[src/rtl/serial_word_deser.sv]
// serial_word_deser
//   Serial-to-parallel receiver. It gathers bits strobed by si_valid into
//   WIDTH-bit words, either MSB-first or LSB-first. The bit order is latched
//   with the first bit of each word. Completed words enter a 2-entry FIFO
//   that is drained through a valid/ready handshake.
//
// Ports
//   clk        rising-edge clock
//   rst        asynchronous, active-low reset
//   si         serial data bit
//   si_valid   si carries a bit this cycle
//   sof        start-of-word marker, qualified by si_valid
//   msb_first  1: first bit ends in po[WIDTH-1]; 0: first bit ends in po[0]
//   po         head word of the output buffer
//   po_valid   buffer non-empty
//   po_ready   consumer accepts po this cycle
//   overflow   sticky: a completed word was dropped
//   ovf_clr    clears overflow (a simultaneous set wins)
//   frame_err  one-cycle pulse: partial word discarded by sof
//   bit_cnt    bits collected in the current word
module serial_word_deser #(
    parameter int unsigned WIDTH = 5
) (
    input  logic             clk,
    input  logic             rst,
    input  logic             si,
    input  logic             si_valid,
    input  logic             sof,
    input  logic             msb_first,
    output logic [WIDTH-1:0] po,
    output logic             po_valid,
    input  logic             po_ready,
    output logic             overflow,
    input  logic             ovf_clr,
    output logic             frame_err,
    output logic [2:0]       bit_cnt
);

    localparam logic [2:0] LAST = 3'(WIDTH - 1);

    typedef enum logic {IDLE, ACTIVE} state_t;

    state_t           state, state_nxt;
    logic [WIDTH-1:0] acc;
    logic             dir_q;
    logic [2:0]       cnt;

    logic             start;     // accepted bit opens a new word
    logic             abort;     // sof discards a partial word
    logic             step;      // accepted bit continues the current word
    logic             complete;  // accepted bit is the last bit of the word
    logic             dir;
    logic [WIDTH-1:0] base;
    logic [WIDTH-1:0] shifted;

    logic [WIDTH-1:0] mem0, mem1;
    logic [1:0]       occ;
    logic             push, pop;

    // State register
    always_ff @(posedge clk or negedge rst) begin
        if (!rst) state <= IDLE;
        else      state <= state_nxt;
    end

    // Next-state logic
    always_comb begin
        state_nxt = state;
        case (state)
            IDLE:    if (si_valid) state_nxt = ACTIVE;
            ACTIVE:  if (complete) state_nxt = IDLE;
            default: state_nxt = IDLE;
        endcase
    end

    // Control and datapath decode
    always_comb begin
        start    = si_valid && ((state == IDLE) || sof);
        abort    = si_valid && sof && (state == ACTIVE);
        step     = si_valid && !sof && (state == ACTIVE);
        complete = step && (cnt == LAST);
        // A new word shifts into a cleared accumulator using the live
        // direction input, so no stale bits survive an abort.
        dir      = start ? msb_first : dir_q;
        base     = start ? '0 : acc;
        shifted  = dir ? {base[WIDTH-2:0], si} : {si, base[WIDTH-1:1]};
    end

    // Accumulator, bit counter, latched direction
    always_ff @(posedge clk or negedge rst) begin
        if (!rst) begin
            acc   <= '0;
            cnt   <= '0;
            dir_q <= 1'b0;
        end else if (start) begin
            acc   <= shifted;
            cnt   <= 3'd1;
            dir_q <= msb_first;
        end else if (step) begin
            acc   <= shifted;
            cnt   <= complete ? 3'd0 : cnt + 3'd1;
        end
    end

    assign bit_cnt  = cnt;

    // Output FIFO: mem0 is always the head entry.
    assign push     = complete;
    assign po_valid = (occ != 2'd0);
    assign pop      = po_valid && po_ready;
    assign po       = mem0;

    always_ff @(posedge clk or negedge rst) begin
        if (!rst) begin
            mem0 <= '0;
            mem1 <= '0;
            occ  <= '0;
        end else begin
            case (occ)
                2'd0: begin
                    if (push) begin
                        mem0 <= shifted;
                        occ  <= 2'd1;
                    end
                end
                2'd1: begin
                    if (push && pop) begin
                        mem0 <= shifted;
                    end else if (push) begin
                        mem1 <= shifted;
                        occ  <= 2'd2;
                    end else if (pop) begin
                        occ  <= 2'd0;
                    end
                end
                default: begin
                    if (push && pop) begin
                        mem0 <= mem1;
                        mem1 <= shifted;
                    end else if (pop) begin
                        mem0 <= mem1;
                        occ  <= 2'd1;
                    end
                end
            endcase
        end
    end

    // Status flags
    always_ff @(posedge clk or negedge rst) begin
        if (!rst) begin
            overflow  <= 1'b0;
            frame_err <= 1'b0;
        end else begin
            frame_err <= abort;
            if (push && (occ == 2'd2) && !pop) overflow <= 1'b1;
            else if (ovf_clr)                  overflow <= 1'b0;
        end
    end

endmodule
[config.mk]
export PLATFORM = asap7
export DESIGN_NAME = serial_word_deser
export DESIGN_NICKNAME = d
export VERILOG_FILES = /design/src/rtl/serial_word_deser.sv
export SDC_FILE = /design/constraint.sdc
export NUM_CORES = 1
export LEC_CHECK = 0
export BUFFER_PORTS_ARGS = -buffer_cell BUFx2_ASAP7_75t_R
export CORE_ASPECT_RATIO = 0.6
export CORE_MARGIN = 1
export CORE_UTILIZATION = 40
export CORNER = TC
export CTS_CLUSTER_DIAMETER = 30
export DETAILED_ROUTE_END_ITERATION = 12
export SLEW_MARGIN = 5
export SYNTH_ARGS = -nofsm -noshare
export SYNTH_HDL_FRONTEND = slang
export SYNTH_SLANG_ARGS = --single-unit
[constraint.sdc]
# times in ps, capacitances in fF
create_clock -name clk -period 429 [get_ports clk]
set_input_delay 0 -clock clk [delete_from_list [all_inputs] [get_ports clk]]
set_output_delay 0 -clock clk [all_outputs]
set_load 5 [all_outputs]
==> qor.csv, run 1 <==
stage,metric,value,unit
grt,grt_max_degree,25,
yosys,syn_area,18.84,um^2
sta,holdWs,1.065,ps
cts,root_buffer,BUFx2,
grt,grt_pass1_vias,1216,
yosys,ys_types,27,
power_and_ir_drop,power.total,0.2030,mW
cts,clk_transition_reported_paths,41,ps
final_layout,design_area,23.20,um^2
power_and_ir_drop,ir_drop,0.002586,V
grt,m2_usage,0.1434,
sta,fin_crit,313.4,ps
power_and_ir_drop,cellPowerDensity,8753,mW/mm^2
final_layout,drive_gt1_frac,0.3676,
drt,viasPerCell,5.897,
place,pre_cts_ws,118.9,ps
final_layout,num-fill-cells,257,
min_path,worstHoldPathCells,4,
power_and_ir_drop,leakage,15.90,nW
place,post_dp_cell_area,21.59,um^2
floorplan,die_area,79.43,um^2
floorplan,core_region_area,45.15,um^2
place,place_inst,201,
power_and_ir_drop,pwr-share-clk,0.144,
sta,finalSetupViolCount,0,
sta,relSlewSlack,0.6631,
critical_path,crit_path_cell_trace,OR2x2 > OR5x1 > AO21x1 > AND2x2 > AOI21x1,
min_path,hold_path.class,in -> reg,
power_and_ir_drop,p_sw_frac,0.4043,
yosys,synthCells,129,
sta,skew,5.523,ps
final_layout,final_util,0.5137,
critical_path,crit_path_start_kind,register,
sta,timing.final.max_slew_violations,0,
grt,grt_use_m3,0.09626,
power_and_ir_drop,p_int,0.1209,mW
floorplan,die_w,10.86,um
place,gp_congestion,0.5288,
grt,m4_usage,0.02247,
power_and_ir_drop,combPwrFrac,0.406,
critical_path,worst-path-max-fanout,11,
final_layout,diodes,0,
cts,insertion_delay,51,ps
cts,cts.sinks,24,
sta,worstMarginPinSlew,107.8,ps
sta,finalSetupTns,0,ps
power_and_ir_drop,pwr-share-seq,0.449,
sta,setup_ws,115.7,ps
drt,drtIter0Drc,46,
cts,clockBufferDepth,2,
floorplan,initial_utilization,0.4172,
yosys,synth_most_common_cell,DFFASRHQNx1,
drt,drt_wl_total,331,um
grt,track_usage,0.05588,
drt,drc,0,
power_and_ir_drop,p_sw,0.08208,mW
sta,rsz0062_at_grt,no,
yosys,yosysWarnings,1,
yosys,synth_top_area_share,0.4830,
final_layout,nNetsFinal,194,
place,dp.final_hpwl,244.1,um
critical_path,arrival,347,ps
floorplan,die_h,7.315,um
drt,routedWlPerCell,1.484,um
job,maxCapViolations,0,
critical_path,critPathKind,reg -> reg,
critical_path,cp_top_family,simple AND/OR/NAND/NOR gates,
critical_path,cpMaxStageDelayCell,OR5x1,
critical_path,cp.depth,5,
cts,htree_num_levels,1,
sta,period_share,0.7304,
sta,fmax,3191,MHz
cts,cts_tree,done,
yosys,synth_area_leaders,"DFFASRHQNx1, AOI21x1, NAND2x1, AO21x1, OA21x2",
floorplan,io_pins,19,
yosys,syn_avg_cell_area,0.1460,um^2
yosys,seq_area_frac_synth,0.4830,
place,io_buffers,18,
yosys,async_flop_share,1.000,
critical_path,end_kind,register,
drt,ant_nets,0,
sta,hold_violations,0,
final_layout,syn_to_final_growth,23.14,%
critical_path,required,463,ps
yosys,synth-seq-cells,24,
floorplan,rows,19,
grt,gr-total-overflow,0,
grt,grt_pass1_wl,565,um
cts,numCtsBuffers,3,
critical_path,path_buf_inv,0,
yosys,yosysTopAreaCell,DFFASRHQNx1,
critical_path,worst_path_largest_cell_delay,80,ps
yosys,synth_commonest_cells,"DFFASRHQNx1, INVx1, NAND2x1",
final_layout,fin_cells,223,
status,status,"finished, final reports clean",
grt,grt-busiest-layer,M2,
drt,num_vias,1315,
yosys,dominantRegCellSynth,DFFASRHQNx1,
drt,dr.pass1.iters,2,
critical_path,r2r_cells,5,
==> logic make-up after synthesis <==
group | Yosys count | synth area share
flops | 24 | 0.4830
xor+xnor | 3 | 0.02554
buf+inv | 27 | 0.08669
other cells | 1 | 0.002322
simple gates | 35 | 0.1687
compound gates | 39 | 0.2337
==> registers in the layout, indices dropped and copies added, names as in the netlist <==
| name | count |
|---|---|
| po | 5 |
| bit_cnt | 3 |
| acc | 5 |
| occ | 2 |
| mem1 | 5 |
| overflow | 1 |
| dir_q | 1 |
| frame_err | 1 |
| state | 1 |
==> per-layer routing <==
metal  share of wire  vias to the layer above  wire (um)
M1                 -                      512          -
M5             0.024                        0          8
M6                 0                        0          0
M3              0.42                       66        139
M2              0.47                      726        156
M7                 0                        -          0
M4             0.079                       11         26
==> power by group through the flow <==
stage          logic (mW)  clock network (mW)  registers, mW
6_report           0.0825              0.0293         0.0912
4_1_cts            0.0830              0.0300         0.0914
3_5_place_dp       0.0802                   0         0.0936
5_1_grt            0.0860              0.0315         0.0924
3_3_place_gp       0.0797                   0         0.0933
2_1_floorplan      0.0649                   0         0.0908
==> what timing repair did <==
item,4_1_cts,5_1_grt
setup buffers,0,0
endpoints found under the hold margin,41,0
hold buffers,18,0
gates resized for setup,0,0
==> layout by cell type (no fill, tap or decap) <==
| cell type | count |
|---|---|
| DFFASRHQNx1 | 24 |
| AO221x1 | 1 |
| OA211x2 | 6 |
| OA21x2 | 7 |
| INVx1 | 16 |
| AND2x2 | 4 |
| OAI21x1 | 2 |
| BUFx3 | 1 |
| AND3x1 | 5 |
| AND2x4 | 1 |
| AO21x1 | 9 |
| INVx3 | 1 |
| BUFx2 | 39 |
| OAI22x1 | 1 |
| OR3x1 | 4 |
| AO21x2 | 1 |
| NAND2x1 | 13 |
| INVx2 | 3 |
| OR4x2 | 1 |
| OR2x2 | 1 |
| TIEHIx1 | 24 |
| AOI21x1 | 10 |
| OR5x1 | 1 |
| NOR2x1 | 5 |
| XOR2x2 | 2 |
| AOI221x1 | 2 |
| XNOR2x2 | 1 |
==> tightest hold or removal path, cell delays in order <==
cell and delay, ps:
BUFx2 13, BUFx2 28, AO21x1 23, NAND2x1 9
==> cell type report <==
cell class / instances / area [um^2] / share of cell area
sequential: 24 / 9.098 / 0.3922
multi-input combinational: 77 / 8.063 / 0.3476
timing repair buffer: 37 / 2.712 / 0.1169
tap: 38 / 1.108 / 0.04777
tie: 24 / 1.050 / 0.04525
inverter: 19 / 0.8748 / 0.03771
clock buffer: 3 / 0.2187 / 0.009428
clock inverter: 1 / 0.07290 / 0.003143
==> path summary, 6_finish.rpt <==
| check | start | endpoint | slack (ps) |
|---|---|---|---|
| worst max-delay path | state$_DFF_PN0_ | mem1[4]$_DFFE_PN0P_ | 116 |
| min in group asynchronous | rst | po[1]$_DFFE_PN0P_ | 5 |
| worst max register to register | state$_DFF_PN0_ | mem1[4]$_DFFE_PN0P_ | 116 |
| worst min register to register | po[2]$_DFFE_PN0P_ | po[2]$_DFFE_PN0P_ | 55 |
| worst min-delay path | po_ready | occ[1]$_DFFE_PN0P_ | 1 |
| max in group asynchronous | rst | acc[1]$_DFFE_PN0P_ | 395 |
(Power assumes the default switching activity.)
==> run 2: changes to the inputs <==
Clock period 429 ps to 290 ps, I/O delays scaled along.
==> qor.csv, run 2 (same netlist as run 1, synthesis figures left out) <==
stage,metric,value,unit
status,status,"finished, final reports clean",
floorplan,core_region_area,45.15,um^2
critical_path,cp_top_family,simple AND/OR/NAND/NOR gates,
grt,track_usage,0.05480,
drt,ant_nets,0,
sta,fmax,3724,MHz
floorplan,die_area,79.43,um^2
critical_path,required,329,ps
place,dp.final_hpwl,247.8,um
final_layout,syn_to_final_growth,24.92,%
critical_path,worst-path-max-fanout,10,
sta,period_share,0.9259,
sta,finalSetupViolCount,0,
final_layout,fin_cells,227,
sta,hold_violations,0,
final_layout,nNetsFinal,198,
job,maxCapViolations,0,
sta,finalSetupTns,0,ps
min_path,hold_path.class,in -> reg,
grt,grt_pass1_wl,563,um
cts,cts_tree,done,
floorplan,initial_utilization,0.4172,
critical_path,crit_path_cell_trace,OR2x2 > OR5x1 > BUFx3 > OR4x2 > OAI21x1 > BUFx2,
critical_path,end_kind,register,
sta,fin_crit,268.5,ps
cts,cts.sinks,24,
power_and_ir_drop,ir_drop,0.003437,V
critical_path,arrival,307,ps
final_layout,multiInputGateArea,8.063,um^2
sta,relSlewSlack,0.6715,
sta,skew,6.030,ps
sta,rsz0062_at_grt,no,
power_and_ir_drop,cellPowerDensity,12860,mW/mm^2
critical_path,cpMaxStageDelayCell,DFFASRHQNx1,
drt,drt_wl_total,322,um
critical_path,crit_path_start_kind,register,
cts,numCtsBuffers,3,
critical_path,path_buf_inv,2,
drt,routedWlPerCell,1.419,um
final_layout,final_common_cell,BUFx2,
floorplan,die_h,7.315,um
final_layout,diodes,0,
grt,gr-total-overflow,0,
cts,root_buffer,BUFx2,
final_layout,drive_gt1_frac,0.3810,
final_layout,mostFrequentLayoutCells,"BUFx2, DFFASRHQNx1, TIEHIx1",
drt,drtIter0Drc,18,
drt,dr.pass1.iters,3,
floorplan,io_pins,19,
drt,drc,0,
final_layout,regArea,9.098,um^2
drt,num_vias,1316,
place,gp_congestion,0.5174,
grt,grt_max_degree,25,
cts,insertion_delay,50,ps
floorplan,rows,19,
power_and_ir_drop,leakage,16.50,nW
grt,grt_pass1_vias,1287,
critical_path,critPathKind,reg -> reg,
cts,clockBufferDepth,2,
power_and_ir_drop,power.total,0.3027,mW
place,io_buffers,18,
sta,timing.final.max_slew_violations,0,
drt,viasPerCell,5.797,
cts,clk_transition_reported_paths,40,ps
final_layout,num-fill-cells,258,
sta,worstMarginPinSlew,105.1,ps
cts,htree_num_levels,1,
critical_path,worst_path_largest_cell_delay,68,ps
place,place_inst,204,
floorplan,die_w,10.86,um
run 2: changes by cell type in the layout (fill, tap and decap cells not counted):
cell | before | now
BUFx3 | 1 | 4
BUFx2 | 39 | 40
run 2: tightest hold or removal path: cells and delay by family:
family	cells	cell delay, ps
buffers and inverters	2	41
and+or+nand+nor	1	8
AOI/OAI and AO/OA	1	23
run 2: area by class of cell:
type                    instances  area share
flip-flops and latches         24      0.3866
multi-input cells              77      0.3426
well taps                      38     0.04709
tie cells                      24     0.04461
inverters                      19     0.03717
clock buffers                   3    0.009294
clock inverters                 1    0.003098
repair buffers                 41      0.1295
run 2: metrics by stage:
step           utilization  setup WS [ps]  hold slack [ps]  area, um^2
6_report            0.5211          21.49            1.286       23.53
2_1_floorplan            -          33.11           -21.16       19.84
5_1_grt             0.5211          14.63            1.693       23.53
3_3_place_gp        0.4840          38.94            12.60       21.86
3_5_place_dp        0.4840          35.60            13.06       21.86
4_1_cts             0.5211          21.85           0.4042       23.53
run 2: routing by layer:
layer / up-vias / wire, um / global-route usage / part of all wire
M1: 520 / - / - / -
M2: 733 / 150 / 0.1279 / 0.47
M3: 52 / 142 / 0.1059 / 0.44
M4: 11 / 20 / 0.02247 / 0.062
M5: 0 / 8 / 0.01078 / 0.025
M6: 0 / 0 / 0 / 0
M7: - / 0 / 0 / 0
run 2: final timing paths:
path | from | end | slack [ps] | depth (start not counted)
setup / recovery | state$_DFF_PN0_ | overflow$_DFFE_PN0P_ | 21 | 6
hold / removal | po_ready | occ[1]$_DFFE_PN0P_ | 1 | 4
setup reg to reg | state$_DFF_PN0_ | overflow$_DFFE_PN0P_ | 21 | 6
hold reg to reg | po[2]$_DFFE_PN0P_ | po[2]$_DFFE_PN0P_ | 56 | 1
max in group asynchronous | rst | mem1[1]$_DFFE_PN0P_ | 257 | 4
min in group asynchronous | rst | po[1]$_DFFE_PN0P_ | 5 | 4
run 2: where the power goes:
part	switching, mW	internal [mW]	leakage (nW)	total [mW]
logic	0.0701	0.0547	11.9	0.125
clock network	0.0306	0.0122	0.281	0.0428
registers	0.0208	0.114	4.30	0.135
run 2: what timing repair did:
action	4_1_cts	5_1_grt
gates resized for setup	0	0
setup buffers	0	0
hold buffers	19	0
endpoints found under the hold margin	38	0
==> run 3: changes to the inputs <==
Settings changed: PLACE_DENSITY set to 0.58.
==> qor.csv, run 3 (same netlist as run 1, synthesis figures left out) <==
stage,metric,value,unit
cts,cts_resized,0,
status,status,"finished, final reports clean",
final_layout,syn_to_final_growth,26.24,%
sta,rsz0062_at_grt,no,
cts,cts_tree,done,
floorplan,die_h,7.315,um
critical_path,crit_path_start_kind,register,
power_and_ir_drop,leakage,16.79,nW
drt,num_vias,1339,
critical_path,required,330,ps
critical_path,critPathKind,reg -> reg,
grt,grt_pass1_vias,1285,
cts,htree_num_levels,1,
sta,fmax,3714,MHz
floorplan,rows,19,
sta,period_share,0.9285,
floorplan,die_area,79.43,um^2
min_path,hold_path.class,in -> reg,
critical_path,arrival,309,ps
grt,grt_max_degree,25,
sta,finalSetupTns,0,ps
drt,drt_wl_total,344,um
cts,numCtsBuffers,3,
drt,viasPerCell,5.847,
floorplan,core_region_area,45.15,um^2
place,io_buffers,18,
drt,drtIter0Drc,22,
drt,wl_m2,147,um
drt,dr.pass1.iters,2,
cts,clk_transition_reported_paths,42,ps
critical_path,crit_path_cell_trace,OR2x2 > OR5x1 > BUFx3 > OR4x2 > OAI21x1 > BUFx2,
drt,drc,0,
sta,relSlewSlack,0.6685,
drt,routedWlPerCell,1.502,um
cts,clockBufferDepth,2,
sta,timing.final.max_slew_violations,0,
place,post_dp_cell_area,21.86,um^2
place,gp_congestion,0.5254,
final_layout,design_area,23.78,um^2
cts,insertion_delay,50,ps
cts,root_buffer,BUFx2,
floorplan,die_w,10.86,um
final_layout,mostFrequentLayoutCells,"BUFx2, DFFASRHQNx1, TIEHIx1",
critical_path,worst-path-max-fanout,10,
drt,wl_m4,28,um
critical_path,end_kind,register,
grt,gr-total-overflow,0,
place,place_inst,204,
sta,finalSetupViolCount,0,
drt,maxUsedRoutingLayer,M5,
power_and_ir_drop,cellPowerDensity,13170,mW/mm^2
grt,grt_pass1_wl,571,um
job,maxCapViolations,0,
sta,hold_violations,0,
floorplan,initial_utilization,0.4172,
final_layout,final_common_cell,BUFx2,
power_and_ir_drop,power.total,0.3133,mW
sta,fin_crit,269.3,ps
sta,worstMarginPinSlew,106.1,ps
critical_path,cpMaxStageDelayCell,DFFASRHQNx1,
place,dp.final_hpwl,250,um
power_and_ir_drop,ir_drop,0.003334,V
drt,ant_nets,0,
final_layout,drive_gt1_frac,0.3874,
floorplan,io_pins,19,
sta,skew,4.588,ps
drt,wl_m3,154,um
critical_path,worst_path_largest_cell_delay,68,ps
final_layout,fin_cells,229,
final_layout,diodes,0,
final_layout,nNetsFinal,200,
cts,cts.sinks,24,
grt,track_usage,0.05660,
-- run 3: changes by cell type in the layout (fill, tap and decap cells not counted), sizes merged --
| cell | before | now |
|---|---|---|
| BUF | 44 | 47 |
| INV | 20 | 19 |
-- run 3: worst paths after layout --
kind	start	end	slack, ps	cells after the start
min	msb_first	dir_q$_DFF_PN0_	3	4
max reg2reg	state$_DFF_PN0_	overflow$_DFFE_PN0P_	21	6
min in group asynchronous	rst	po[0]$_DFFE_PN0P_	5	4
max	state$_DFF_PN0_	overflow$_DFFE_PN0P_	21	6
min reg2reg	po[2]$_DFFE_PN0P_	po[2]$_DFFE_PN0P_	56	1
max in group asynchronous	rst	frame_err$_DFF_PN0_	257	4
-- run 3: where the power goes --
part	internal (mW)	switching, mW
registers	0.114	0.0206
logic	0.0551	0.0707
clock network	0.0223	0.0303
total	0.192	0.122
-- run 3: layout make-up --
cell class / instances / area [um^2]
repair buffers: 43 / 3.193
tie cells: 24 / 1.050
multi-input cells: 77 / 8.063
clock buffers: 4 / 0.3937
inverters: 19 / 0.8748
fillers: 255 / 21.37
flip-flops and latches: 24 / 9.098
well taps: 38 / 1.108
-- run 3: critical path, delay by kind of cell (launching register included) --
family / cells / cell delay (ps)
compound gates: 1 / 9
flops: 1 / 68
buf+inv: 2 / 51
simple gates: 3 / 130
-- run 3: metrics by stage --
| step | utilization | setup slack [ps] | hold slack (ps) |
|---|---|---|---|
| 2_1_floorplan | - | 33.11 | -21.16 |
| 6_report | 0.5266 | 20.74 | 2.841 |
| 4_1_cts | 0.5266 | 22.34 | 1.122 |
| 3_5_place_dp | 0.4840 | 33.07 | 13.02 |
| 5_1_grt | 0.5266 | 16.31 | 1.495 |
| 3_3_place_gp | 0.4840 | 39.42 | 12.91 |
-- run 3: routing by layer --
layer / track usage / vias up
M4: 0.02297 / 13
M6: 0 / 0
M1: - / 524
M3: 0.1055 / 63
M7: 0 / -
M2: 0.1343 / 739
M5: 0.01361 / 0
-- run 3: what timing repair did --
action                                 CTS  global route
setup buffers                            0             0
hold buffers                            21             0
endpoints found under the hold margin   40             0
